$ cat config.mk
export PLATFORM = asap7
export DESIGN_NAME = temp_f_bcd_converter
export DESIGN_NICKNAME = d
export VERILOG_FILES = /design/src/rtl/temp_f_bcd_converter.sv
export SDC_FILE = /design/constraint.sdc
export NUM_CORES = 1
export LEC_CHECK = 0
export BUFFER_PORTS_ARGS = -buffer_cell BUFx2_ASAP7_75t_R
export CORE_MARGIN = 2
export CORE_UTILIZATION = 60
export CORNER = WC
export DETAILED_ROUTE_END_ITERATION = 7
export GPL_ROUTABILITY_DRIVEN = 0
export GPL_TIMING_DRIVEN = 0
export PLACE_DENSITY_LB_ADDON = 0.12
export SLEW_MARGIN = 20
export SYNTH_ARGS = -nofsm -noshare
export SYNTH_HDL_FRONTEND = slang
export SYNTH_SLANG_ARGS = --single-unit
export TNS_END_PERCENT = 100
$ cat constraint.sdc
# times in ps, capacitances in fF
create_clock -name CLOCK_50 -period 850 [get_ports CLOCK_50]
set_input_delay 255 -clock CLOCK_50 [delete_from_list [all_inputs] [get_ports CLOCK_50]]
set_output_delay 255 -clock CLOCK_50 [all_outputs]
set_load 10 [all_outputs]
$ cat src/rtl/temp_f_bcd_converter.sv
// temp_f_bcd_converter
// Converts an unsigned 8-bit Celsius reading into a 10-bit packed-BCD
// Fahrenheit value: F = floor((9*C + 2) / 5) + 32, clamped above 399.
// The divide-by-5 and the binary-to-BCD conversion are both done one bit
// per cycle. The whole conversion takes 24 cycles.
//
// Ports
//   CLOCK_50    in   1  system clock
//   RESET       in   1  synchronous, active-high reset
//   START       in   1  conversion request, only honoured while idle
//   TEMP_C      in   8  Celsius reading, captured when START is accepted
//   BUSY        out  1  conversion in progress (low again in the FIN cycle)
//   DONE        out  1  one-cycle pulse when TEMP_F / OVER_RANGE update
//   TEMP_F      out 10  BCD result {hundreds[1:0], tens[3:0], ones[3:0]}
//   OVER_RANGE  out  1  last result was clamped to CLAMP_BCD
//
// state | meaning
// ------+----------------------------------------------------------
// IDLE  | waiting for START; outputs hold the last result
// DIV   | restoring divide of 9C+2 by 5, one quotient bit per cycle
// ADJ   | add 32, decide clamp, load double-dabble source
// BCD   | double-dabble, one source bit per cycle
// FIN   | publish result, pulse DONE

module temp_f_bcd_converter #(
    parameter logic [9:0] CLAMP_BCD = 10'h399
) (
    input  logic       CLOCK_50,
    input  logic       RESET,
    input  logic       START,
    input  logic [7:0] TEMP_C,
    output logic       BUSY,
    output logic       DONE,
    output logic [9:0] TEMP_F,
    output logic       OVER_RANGE
);

    typedef enum logic [2:0] {
        S_IDLE,
        S_DIV,
        S_ADJ,
        S_BCD,
        S_FIN
    } state_t;

    state_t      state_q;
    logic [11:0] num_q;
    logic [11:0] quo_q;
    logic [2:0]  rem_q;
    logic [3:0]  cnt_q;
    logic [8:0]  src_q;
    logic [11:0] scr_q;
    logic        clamp_q;
    logic        busy_q;
    logic        done_q;
    logic [9:0]  temp_f_q;
    logic        over_q;

    logic [11:0] num_d;
    logic [3:0]  trial_d;
    logic [3:0]  diff_d;
    logic        sub_ok_d;
    logic [2:0]  rem_d;
    logic [11:0] sum_d;
    logic        clamp_d;
    logic [11:0] scr_adj_d;
    logic [11:0] scr_shift_d;

    // 9*C + 2 without a multiplier
    assign num_d = ({4'd0, TEMP_C} << 3) + {4'd0, TEMP_C} + 12'd2;

    // Remainder never exceeds 4, so the trial value fits in 4 bits
    assign trial_d  = {rem_q, num_q[11]};
    assign diff_d   = trial_d - 4'd5;
    assign sub_ok_d = (trial_d >= 4'd5);
    assign rem_d    = sub_ok_d ? diff_d[2:0] : trial_d[2:0];

    assign sum_d   = quo_q + 12'd32;
    assign clamp_d = (sum_d > 12'd399);

    always_comb begin
        scr_adj_d = scr_q;
        for (int i = 0; i < 3; i++) begin
            if (scr_q[4*i +: 4] >= 4'd5) begin
                scr_adj_d[4*i +: 4] = scr_q[4*i +: 4] + 4'd3;
            end
        end
    end

    assign scr_shift_d = (scr_adj_d << 1) | {11'd0, src_q[8]};

    always_ff @(posedge CLOCK_50) begin
        if (RESET) begin
            state_q  <= S_IDLE;
            num_q    <= '0;
            quo_q    <= '0;
            rem_q    <= '0;
            cnt_q    <= '0;
            src_q    <= '0;
            scr_q    <= '0;
            clamp_q  <= 1'b0;
            busy_q   <= 1'b0;
            done_q   <= 1'b0;
            temp_f_q <= '0;
            over_q   <= 1'b0;
        end else begin
            done_q <= 1'b0;
            case (state_q)
                S_IDLE: begin
                    if (START) begin
                        num_q   <= num_d;
                        quo_q   <= '0;
                        rem_q   <= '0;
                        cnt_q   <= '0;
                        busy_q  <= 1'b1;
                        state_q <= S_DIV;
                    end
                end
                S_DIV: begin
                    rem_q <= rem_d;
                    quo_q <= {quo_q[10:0], sub_ok_d};
                    num_q <= num_q << 1;
                    if (cnt_q == 4'd11) begin
                        cnt_q   <= '0;
                        state_q <= S_ADJ;
                    end else begin
                        cnt_q <= cnt_q + 4'd1;
                    end
                end
                S_ADJ: begin
                    clamp_q <= clamp_d;
                    src_q   <= sum_d[8:0];
                    scr_q   <= '0;
                    cnt_q   <= '0;
                    state_q <= S_BCD;
                end
                S_BCD: begin
                    scr_q <= scr_shift_d;
                    src_q <= src_q << 1;
                    if (cnt_q == 4'd8) begin
                        cnt_q   <= '0;
                        busy_q  <= 1'b0;
                        state_q <= S_FIN;
                    end else begin
                        cnt_q <= cnt_q + 4'd1;
                    end
                end
                S_FIN: begin
                    temp_f_q <= clamp_q ? CLAMP_BCD : scr_q[9:0];
                    over_q   <= clamp_q;
                    done_q   <= 1'b1;
                    state_q  <= S_IDLE;
                end
                default: begin
                    busy_q  <= 1'b0;
                    state_q <= S_IDLE;
                end
            endcase
        end
    end

    assign BUSY       = busy_q;
    assign DONE       = done_q;
    assign TEMP_F     = temp_f_q;
    assign OVER_RANGE = over_q;

endmodule

==> results of run 1 <==
## worst max path at each step
stage	start	endpoint	cells after the start
final	TEMP_C[2]	num_q[8]	10
after global routing	TEMP_F[0]	TEMP_F[0]	2
after CTS	TEMP_C[2]	num_q[8]	10
after detailed placement	TEMP_C[2]	num_q[8]	10
after global placement	TEMP_C[1]	num_q[8]	10
after floorplan	TEMP_C[1]	num_q[8]	9
## registers in the layout (all words and copies together), names as in the netlist
name / count
scr_q: 12
DONE: 1
OVER_RANGE: 1
BUSY: 1
rem_q: 3
cnt_q: 4
TEMP_F: 10
num_q: 12
src_q: 9
state_q: 3
clamp_q: 1
quo_q: 12
## layout make-up
type                    count  area, um^2  area share
repair buffers             21        1.53      0.0248
well taps                  70        2.04      0.0330
clock inverters             3       0.277     0.00448
inverters                  34        1.50      0.0243
flip-flops and latches     69        20.1       0.326
plain buffers              41        3.75      0.0607
clock buffers              13        1.49      0.0241
multi-input cells         283        31.1       0.503
## layer usage
| metal | share of wire | global-route usage | up-vias |
|---|---|---|---|
| M1 | - | - | 1547 |
| M3 | 0.50 | 0.124 | 135 |
| M7 | 0 | 0 | - |
| M4 | 0.074 | 0.0227 | 16 |
| M5 | 0.014 | 0.0141 | 0 |
| M2 | 0.41 | 0.141 | 2074 |
| M6 | 0 | 0 | 0 |
## per-stage QoR
stage / hold slack (ps) / setup WS, ps
6_report: 74.9 / 312
5_1_grt: 77.4 / 301
4_1_cts: 75.1 / 312
3_5_place_dp: 76.1 / 210
3_3_place_gp: 76.0 / 212
2_1_floorplan: 74.1 / 260
## cell usage in the layout, fill, tap and decap left out, types with 8 or more instances in the layout
| master | instances |
|---|---|
| DFFHQNx1 | 69 |
| BUFx2 | 55 |
| INVx1 | 33 |
| AND2x2 | 33 |
| OAI22x1 | 33 |
| OA21x2 | 28 |
| AO21x1 | 27 |
| NAND2x1 | 22 |
| OR3x1 | 20 |
| NOR2x1 | 16 |
| OA211x2 | 15 |
| OAI21x1 | 12 |
| XNOR2x2 | 11 |
| OR2x2 | 9 |
| AND3x1 | 8 |
## worst max-delay path, stage by stage
cell and delay, ps:
BUFx2 30, BUFx6f 34, AND2x2 33, FAx1 42, INVx1 26, MAJx2 46
OA221x2 53, OAI21x1 19, AND3x1 37, OA21x2 31
## cell usage after synthesis (all sizes together), types with 4 or more instances
master,number,area (um^2)
AND2,33,2.89
AND3,9,0.802
AND4,8,0.831
AO21,27,2.36
AOI21,6,0.700
AOI211,5,0.875
BUF,41,3.75
DFFHQN,69,20.1
INV,34,1.50
NAND2,23,2.07
NOR2,16,1.40
OA21,28,2.86
OA211,15,1.75
OA22,4,0.583
OAI21,12,1.40
OAI22,33,4.81
OR2,9,0.787
OR3,20,1.75
OR4,5,0.510
XNOR2,11,1.76
XOR2,4,0.642
## logic make-up (layout without fill, tap and decap cells)
| group | count (synthesis) | in the layout |
|---|---|---|
| compound gates | 139 | 139 |
| simple gates | 125 | 125 |
| buf+inv | 75 | 112 |
| flops | 69 | 69 |
| xor+xnor | 15 | 15 |
| fa+ha+maj | 4 | 4 |
## power breakdown
group          switching [uW]  internal, uW  leakage, uW
Clock                    27.7          25.6       0.0301
Sequential               6.72          89.9        0.177
Combinational            43.4          34.2        0.599
Total                    77.8           150        0.806
==> results_dict.tcl, run 1 <==
set metrics [dict create \
    status "completed" \
    synth_xor_xnor_area_share 0.0426 \
    fillCellCount 510 \
    stdcell_area_um2 61.8 \
    clk_latency_ps 98 \
    clock-sinks 69 \
    ant_nets 0 \
    finish.utilization 0.680 \
    fin_skew_ps 9.65 \
    htreeDepth 3 \
    ctsResizeCount 0 \
    worst-setup-path-type "in -> reg" \
    wl_um 942 \
    grt.overflow.total 0 \
    slew_violations 0 \
    route.detailed.drc 0 \
    hold_viol_final 0 \
    cts_root_buffer "BUFx2" \
    post-cts-setup-buffers 0 \
    yosys.area_share.simple 0.200 \
    synthAdderAreaFrac 0.0106 \
    clock_path_buffers 2 \
    reg2reg_depth 7 \
    syn_inst 427 \
    r2r_start "state_q[1]" \
    fmax_mhz 1860 \
    whs_endpoint "TEMP_F[8]" \
    ys_seq_area_frac 0.356 \
    fin_tns_setup_ps 0 \
    synth-compound-area-share 0.297 \
    p_total_uw 228 \
    syn-num-nets 439 \
    drtIter0Drc 92 \
    die_w_um 13.7 \
    antenna_cells 0 \
    first_pass_iters 4 \
    critPathCaptureType "flop" \
    die_y_um 13.7 \
    synth_seq_cells 69 \
    p_leak_uw 0.806 \
    rsz0062_at_grt "no" \
    wl_m3_um 475 \
    port_buffers 21 \
    grt_pass1_wl_um 1610 \
    ys_types 38 \
    synthArstFlopShare 0 \
    pin_count 24 \
    arrival_ps 609 \
    grt_pass1_vias 3504 \
    dr_total_vias 3772 \
    placed_cells 518 \
    avgSynthCellArea_um2 0.132 \
    relSlewSlack 0.656 \
    r2r-end "num_q[6]" \
    wl_m2_um 383 \
    cp_max_fo 10 \
    period_needed_ps 538 \
    dp_hpwl_um 705 \
    synth_comb_area_leader "compound AO/OA/AOI/OAI gates" \
    grt_max_degree 13 \
    final_nets 471 \
    vdd_drop_max_uv 1650 \
    num_rows 35 \
    critPathLaunchType "input pin" \
    die_area_um2 188 \
    r2r_slack_ps 399 \
    numCtsBuffers 9 \
    placed_cell_area_um2 60.0 \
    hold_start "TEMP_F[8]" \
    yosys_most_used_dff "DFFHQNx1" \
    clkTransAtPathRegs_ps 58 \
    power_density_mw_per_mm2 3700 \
    final_layout_size_suffix_gt1_frac 0.416 \
    core_um2 90.8 \
    area_delta_synth_final_pct 9.46 \
    initial_core_util 0.621 \
    setup_violations 0 \
    synthesis.area_um2 56.4 \
    cts_tree "built" \
    worstHoldPathCells 1 \
    instances_no_fill 534 \
    crit_required_ps 922 \
    fin_crit_sh 0.633 \
    routedWlPerCell_um 1.76 \
    wl_m4_um 70 \
    yosysWarnings 1 \
    worst_pin_slew_ps 110 \
    holdBufCountCts 0 \
    via_per_inst 7.06 \
    max_cap_violations 0 \
    hold_class "reg -> reg" \
    grt_usage 0.0623 \
]
Power figures use the tool's default switching activity.
==> run 2: changes to the inputs <==
--- a/config.mk
+++ b/config.mk
@@ -7,7 +7,7 @@
 export LEC_CHECK = 0
 export BUFFER_PORTS_ARGS = -buffer_cell BUFx2_ASAP7_75t_R
 export CORE_MARGIN = 2
-export CORE_UTILIZATION = 60
+export CORE_UTILIZATION = 55
 export CORNER = WC
 export DETAILED_ROUTE_END_ITERATION = 7
 export GPL_ROUTABILITY_DRIVEN = 0
==> constraint.sdc (replaced) <==
# times in ps, capacitances in fF
create_clock -name CLOCK_50 -period 480 [get_ports CLOCK_50]
set_input_delay 144 -clock CLOCK_50 [delete_from_list [all_inputs] [get_ports CLOCK_50]]
set_output_delay 144 -clock CLOCK_50 [all_outputs]
set_load 10 [all_outputs]
==> results_dict.tcl, run 2 (synthesis results as in run 1) <==
set metrics [dict create \
    status "completed" \
    pin_count 24 \
    num_rows 36 \
    holdBufCountCts 0 \
    layout_common_cells "69 x DFFHQNx1, 55 x BUFx2, 33 x INVx1, 33 x AND2x2, 33 x OAI22x1" \
    fmax_mhz 2260 \
    multi_input_area_um2 31.1 \
    die_y_um 14.1 \
    area_delta_synth_final_pct 9.69 \
    stdcell_area_um2 61.9 \
    r2r-end "quo_q[8]" \
    port_buffers 21 \
    p_total_uw 406 \
    crit_required_ps 556 \
    setup_violations 0 \
    slew_violations 0 \
    ctsResizeCount 0 \
    layout_commonest_cell "DFFHQNx1" \
    placed_cell_area_um2 60.1 \
    fillCellCount 525 \
    grt.overflow.total 0 \
    regArea_um2 20.1 \
    initial_core_util 0.578 \
    ant_nets 0 \
    period_needed_ps 443 \
    hold_class "in -> reg" \
    worst_pin_slew_ps 105 \
    fin_skew_ps 9.91 \
    r2r_slack_ps 37 \
    reg2reg_depth 6 \
    rsz0062_at_grt "no" \
    clkTransAtPathRegs_ps 53 \
    clk_latency_ps 97 \
    cp_max_fo 10 \
    clock_path_buffers 2 \
    vdd_drop_max_uv 2720 \
    grt_usage 0.0601 \
    final_nets 471 \
    die_w_um 14.1 \
    first_pass_iters 3 \
    clock-sinks 69 \
    path_cells "INVx1, OR3x1, BUFx4f, BUFx3, OAI22x1, AND2x2" \
    largestRegisters "num_q: 12 flops, quo_q: 12 flops, scr_q: 12 flops" \
    hold_viol_final 0 \
    grt_pass1_vias 3536 \
    antenna_cells 0 \
    wl_m2_um 407 \
    route.detailed.drc 0 \
    routedWlPerCell_um 1.76 \
    core_um2 97.6 \
    drtIter0Drc 96 \
    worstHoldPathCells 2 \
    critPathCaptureType "flop" \
    max_stage_delay_ps 116 \
    post-cts-setup-buffers 0 \
    numCtsBuffers 9 \
    whs_endpoint "src_q[1]" \
    max_cap_violations 0 \
    wl_m3_um 458 \
    dp_hpwl_um 711 \
    grt_max_degree 13 \
    arrival_ps 519 \
    power_density_mw_per_mm2 6560 \
    die_area_um2 200 \
    grt_pass1_wl_um 1610 \
    worst-setup-path-type "reg -> reg" \
    relSlewSlack 0.671 \
    cp_slowest_cell "DFFHQNx1" \
    fin_crit_sh 0.923 \
    htreeDepth 3 \
    critPathLaunchType "flop" \
    wl_m4_um 60 \
    via_per_inst 6.87 \
    final_layout_size_suffix_gt1_frac 0.416 \
    cts_root_buffer "BUFx2" \
    wl_um 943 \
    p_leak_uw 0.808 \
    top_layer_used "M5" \
    hold_start "RESET" \
    r2r_start "state_q[1]" \
    cts_tree "built" \
    dr_total_vias 3683 \
]
run 2: cell count changes in the layout (fill, tap and decap cells not counted):
cell,delta
INVx5,-2
BUFx10,+1
BUFx4f,-1
INVx3,+1
INVx6,+1
run 2: per-layer routing:
| metal | up-vias | track usage |
|---|---|---|
| M1 | 1547 | - |
| M2 | 1999 | 0.136 |
| M3 | 123 | 0.120 |
| M4 | 14 | 0.0196 |
| M5 | 0 | 0.0156 |
| M6 | 0 | 0 |
| M7 | - | 0 |
run 2: report_power, final:
part | internal [uW] | switching, uW
clock network | 49.0 | 48.7
logic | 60.6 | 76.1
registers | 159 | 12.1
run 2: cell type report:
type | instances | share of cell area
Sequential cell | 69 | 0.325
Multi-Input combinational cell | 283 | 0.502
Buffer | 41 | 0.0605
Clock inverter | 3 | 0.00424
Clock buffer | 13 | 0.0254
Timing Repair Buffer | 21 | 0.0247
Tap cell | 72 | 0.0339
Inverter | 34 | 0.0243
run 2: critical path: cells and delay by family, from the launching register on:
kind | cells | cell delay (ps)
AOI/OAI and AO/OA | 1 | 26
DFF | 1 | 116
buffers and inverters | 3 | 161
and+or+nand+nor | 2 | 118
run 2: per-stage QoR:
stage	setup slack [ps]	cells	setup TNS [ps]	utilization	hold slack, ps
CTS	39.0	536	0	0.634	67.1
finish	36.9	536	0	0.634	69.2
detailed placement	-50.6	520	-52.3	0.615	76.8
global placement	-47.3	520	-48.3	0.615	76.0
floorplan	0.501	427	0	-	74.1
global route	21.9	536	0	0.634	61.6
run 2: worst max-delay path by stage:
stage	cells after the start	end	from	slack (ps)
floorplan	9	num_q[8]	TEMP_C[1]	0.5
global placement	10	num_q[8]	TEMP_C[1]	-47
detailed placement	10	num_q[8]	TEMP_C[2]	-51
CTS	6	quo_q[8]	state_q[1]	39
global route	6	quo_q[7]	state_q[1]	22
finish	6	quo_q[8]	state_q[1]	37
==> run 3: changes to the inputs <==
--- a/config.mk
+++ b/config.mk
@@ -13,6 +13,7 @@
 export GPL_ROUTABILITY_DRIVEN = 0
 export GPL_TIMING_DRIVEN = 0
 export PLACE_DENSITY_LB_ADDON = 0.12
+export RECOVER_POWER = 50
 export SLEW_MARGIN = 20
 export SYNTH_ARGS = -nofsm -noshare
 export SYNTH_HDL_FRONTEND = slang
==> results_dict.tcl, run 3 (synthesis results as in run 1) <==
set metrics [dict create \
    slew_violations 0 \
    num_rows 36 \
    critPathCaptureType "flop" \
    instances_no_fill 536 \
    area_delta_synth_final_pct 9.58 \
    ant_nets 0 \
    rsz0062_at_grt "no" \
    clkTransAtPathRegs_ps 52 \
    stdcell_area_um2 61.8 \
    clock_path_buffers 2 \
    dp_hpwl_um 711 \
    numCtsBuffers 9 \
    initial_core_util 0.578 \
    grt_usage 0.0601 \
    crit_required_ps 556 \
    fillCellCount 527 \
    ctsResizeCount 0 \
    grt_max_degree 13 \
    pin_count 24 \
    whs_ps 69.2 \
    relSlewSlack 0.669 \
    layout_common_cells "69 x DFFHQNx1, 56 x BUFx2, 34 x INVx1" \
    cp_max_fo 10 \
    holdBufCountCts 0 \
    largestRegisters "num_q: 12 flops, quo_q: 12 flops, scr_q: 12 flops" \
    worst_pin_slew_ps 106 \
    dr_total_vias 3697 \
    critPathLaunchType "flop" \
    hold_class "in -> reg" \
    via_per_inst 6.90 \
    die_y_um 14.1 \
    die_area_um2 200 \
    cts_root_buffer "BUFx2" \
    htreeDepth 3 \
    placed_cell_area_um2 60.1 \
    clk_latency_ps 97 \
    clock-sinks 69 \
    wl_um 944 \
    post-cts-setup-buffers 0 \
    p_leak_uw 0.806 \
    vdd_drop_max_uv 2730 \
    fin_crit_sh 0.921 \
    status "completed" \
    route.detailed.drc 0 \
    arrival_ps 518 \
    hold_viol_final 0 \
    port_buffers 21 \
    layout_commonest_cell "DFFHQNx1" \
    max_cap_violations 0 \
    grt.overflow.total 0 \
    cts_tree "built" \
    placed_cells 520 \
    power_density_mw_per_mm2 6570 \
    fin_skew_ps 10.2 \
    routedWlPerCell_um 1.76 \
    grt_pass1_vias 3536 \
    pre_cts_slack_ps -50.6 \
    die_w_um 14.1 \
    first_pass_iters 4 \
    period_needed_ps 442 \
    final_layout_size_suffix_gt1_frac 0.414 \
    grt_pass1_wl_um 1610 \
    antenna_cells 0 \
    fmax_mhz 2260 \
    setup_violations 0 \
    final_nets 471 \
    worst-setup-path-type "reg -> reg" \
    core_um2 97.6 \
    fin_ws_ps 38.0 \
    fin_tns_setup_ps 0 \
    drtIter0Drc 101 \
]
==> run 3: area by class of cell <==
cell class	instances	area [um^2]	area share
Multi-Input combinational cell	283	31.1	0.502
Sequential cell	69	20.1	0.325
Buffer	41	3.70	0.0599
Tap cell	72	2.10	0.0339
Clock buffer	13	1.57	0.0255
Timing Repair Buffer	21	1.53	0.0248
Inverter	34	1.49	0.0240
Clock inverter	3	0.262	0.00424
==> run 3: stage by stage <==
step / total power, uW / util
5_1_grt: 419 / 0.634
2_1_floorplan: 297 / -
3_5_place_dp: 315 / 0.615
4_1_cts: 407 / 0.634
3_3_place_gp: 313 / 0.615
6_report: 406 / 0.634
==> run 3: metal layers <==
layer,wire (um),track usage,vias up
M1,-,-,1547
M2,404,0.136,2005
M3,460,0.120,131
M4,63,0.0196,14
M5,16,0.0156,0
M6,0,0,0
M7,0,0,-
==> run 3: worst paths after layout <==
path | start | to | slack (ps) | cells past startpoint
worst min register to register | TEMP_F[8] | TEMP_F[8] | 75 | 1
worst min-delay path | RESET | src_q[1] | 69 | 2
worst max-delay path | state_q[1] | quo_q[9] | 38 | 6
worst max register to register | state_q[1] | quo_q[9] | 38 | 6
==> run 3: critical path, stage by stage (launching register included) <==
cell and delay [ps]:
DFFHQNx1 116, INVx1 52, OR3x1 81, BUFx4f 55, BUFx3 55, OAI22x1 27
AND2x2 36
==> run 3: where the power goes <==
part	internal [uW]	leakage [uW]	switching, uW
registers	159	0.177	11.9
logic	60.6	0.597	76.1
clock network	49.0	0.0321	48.7
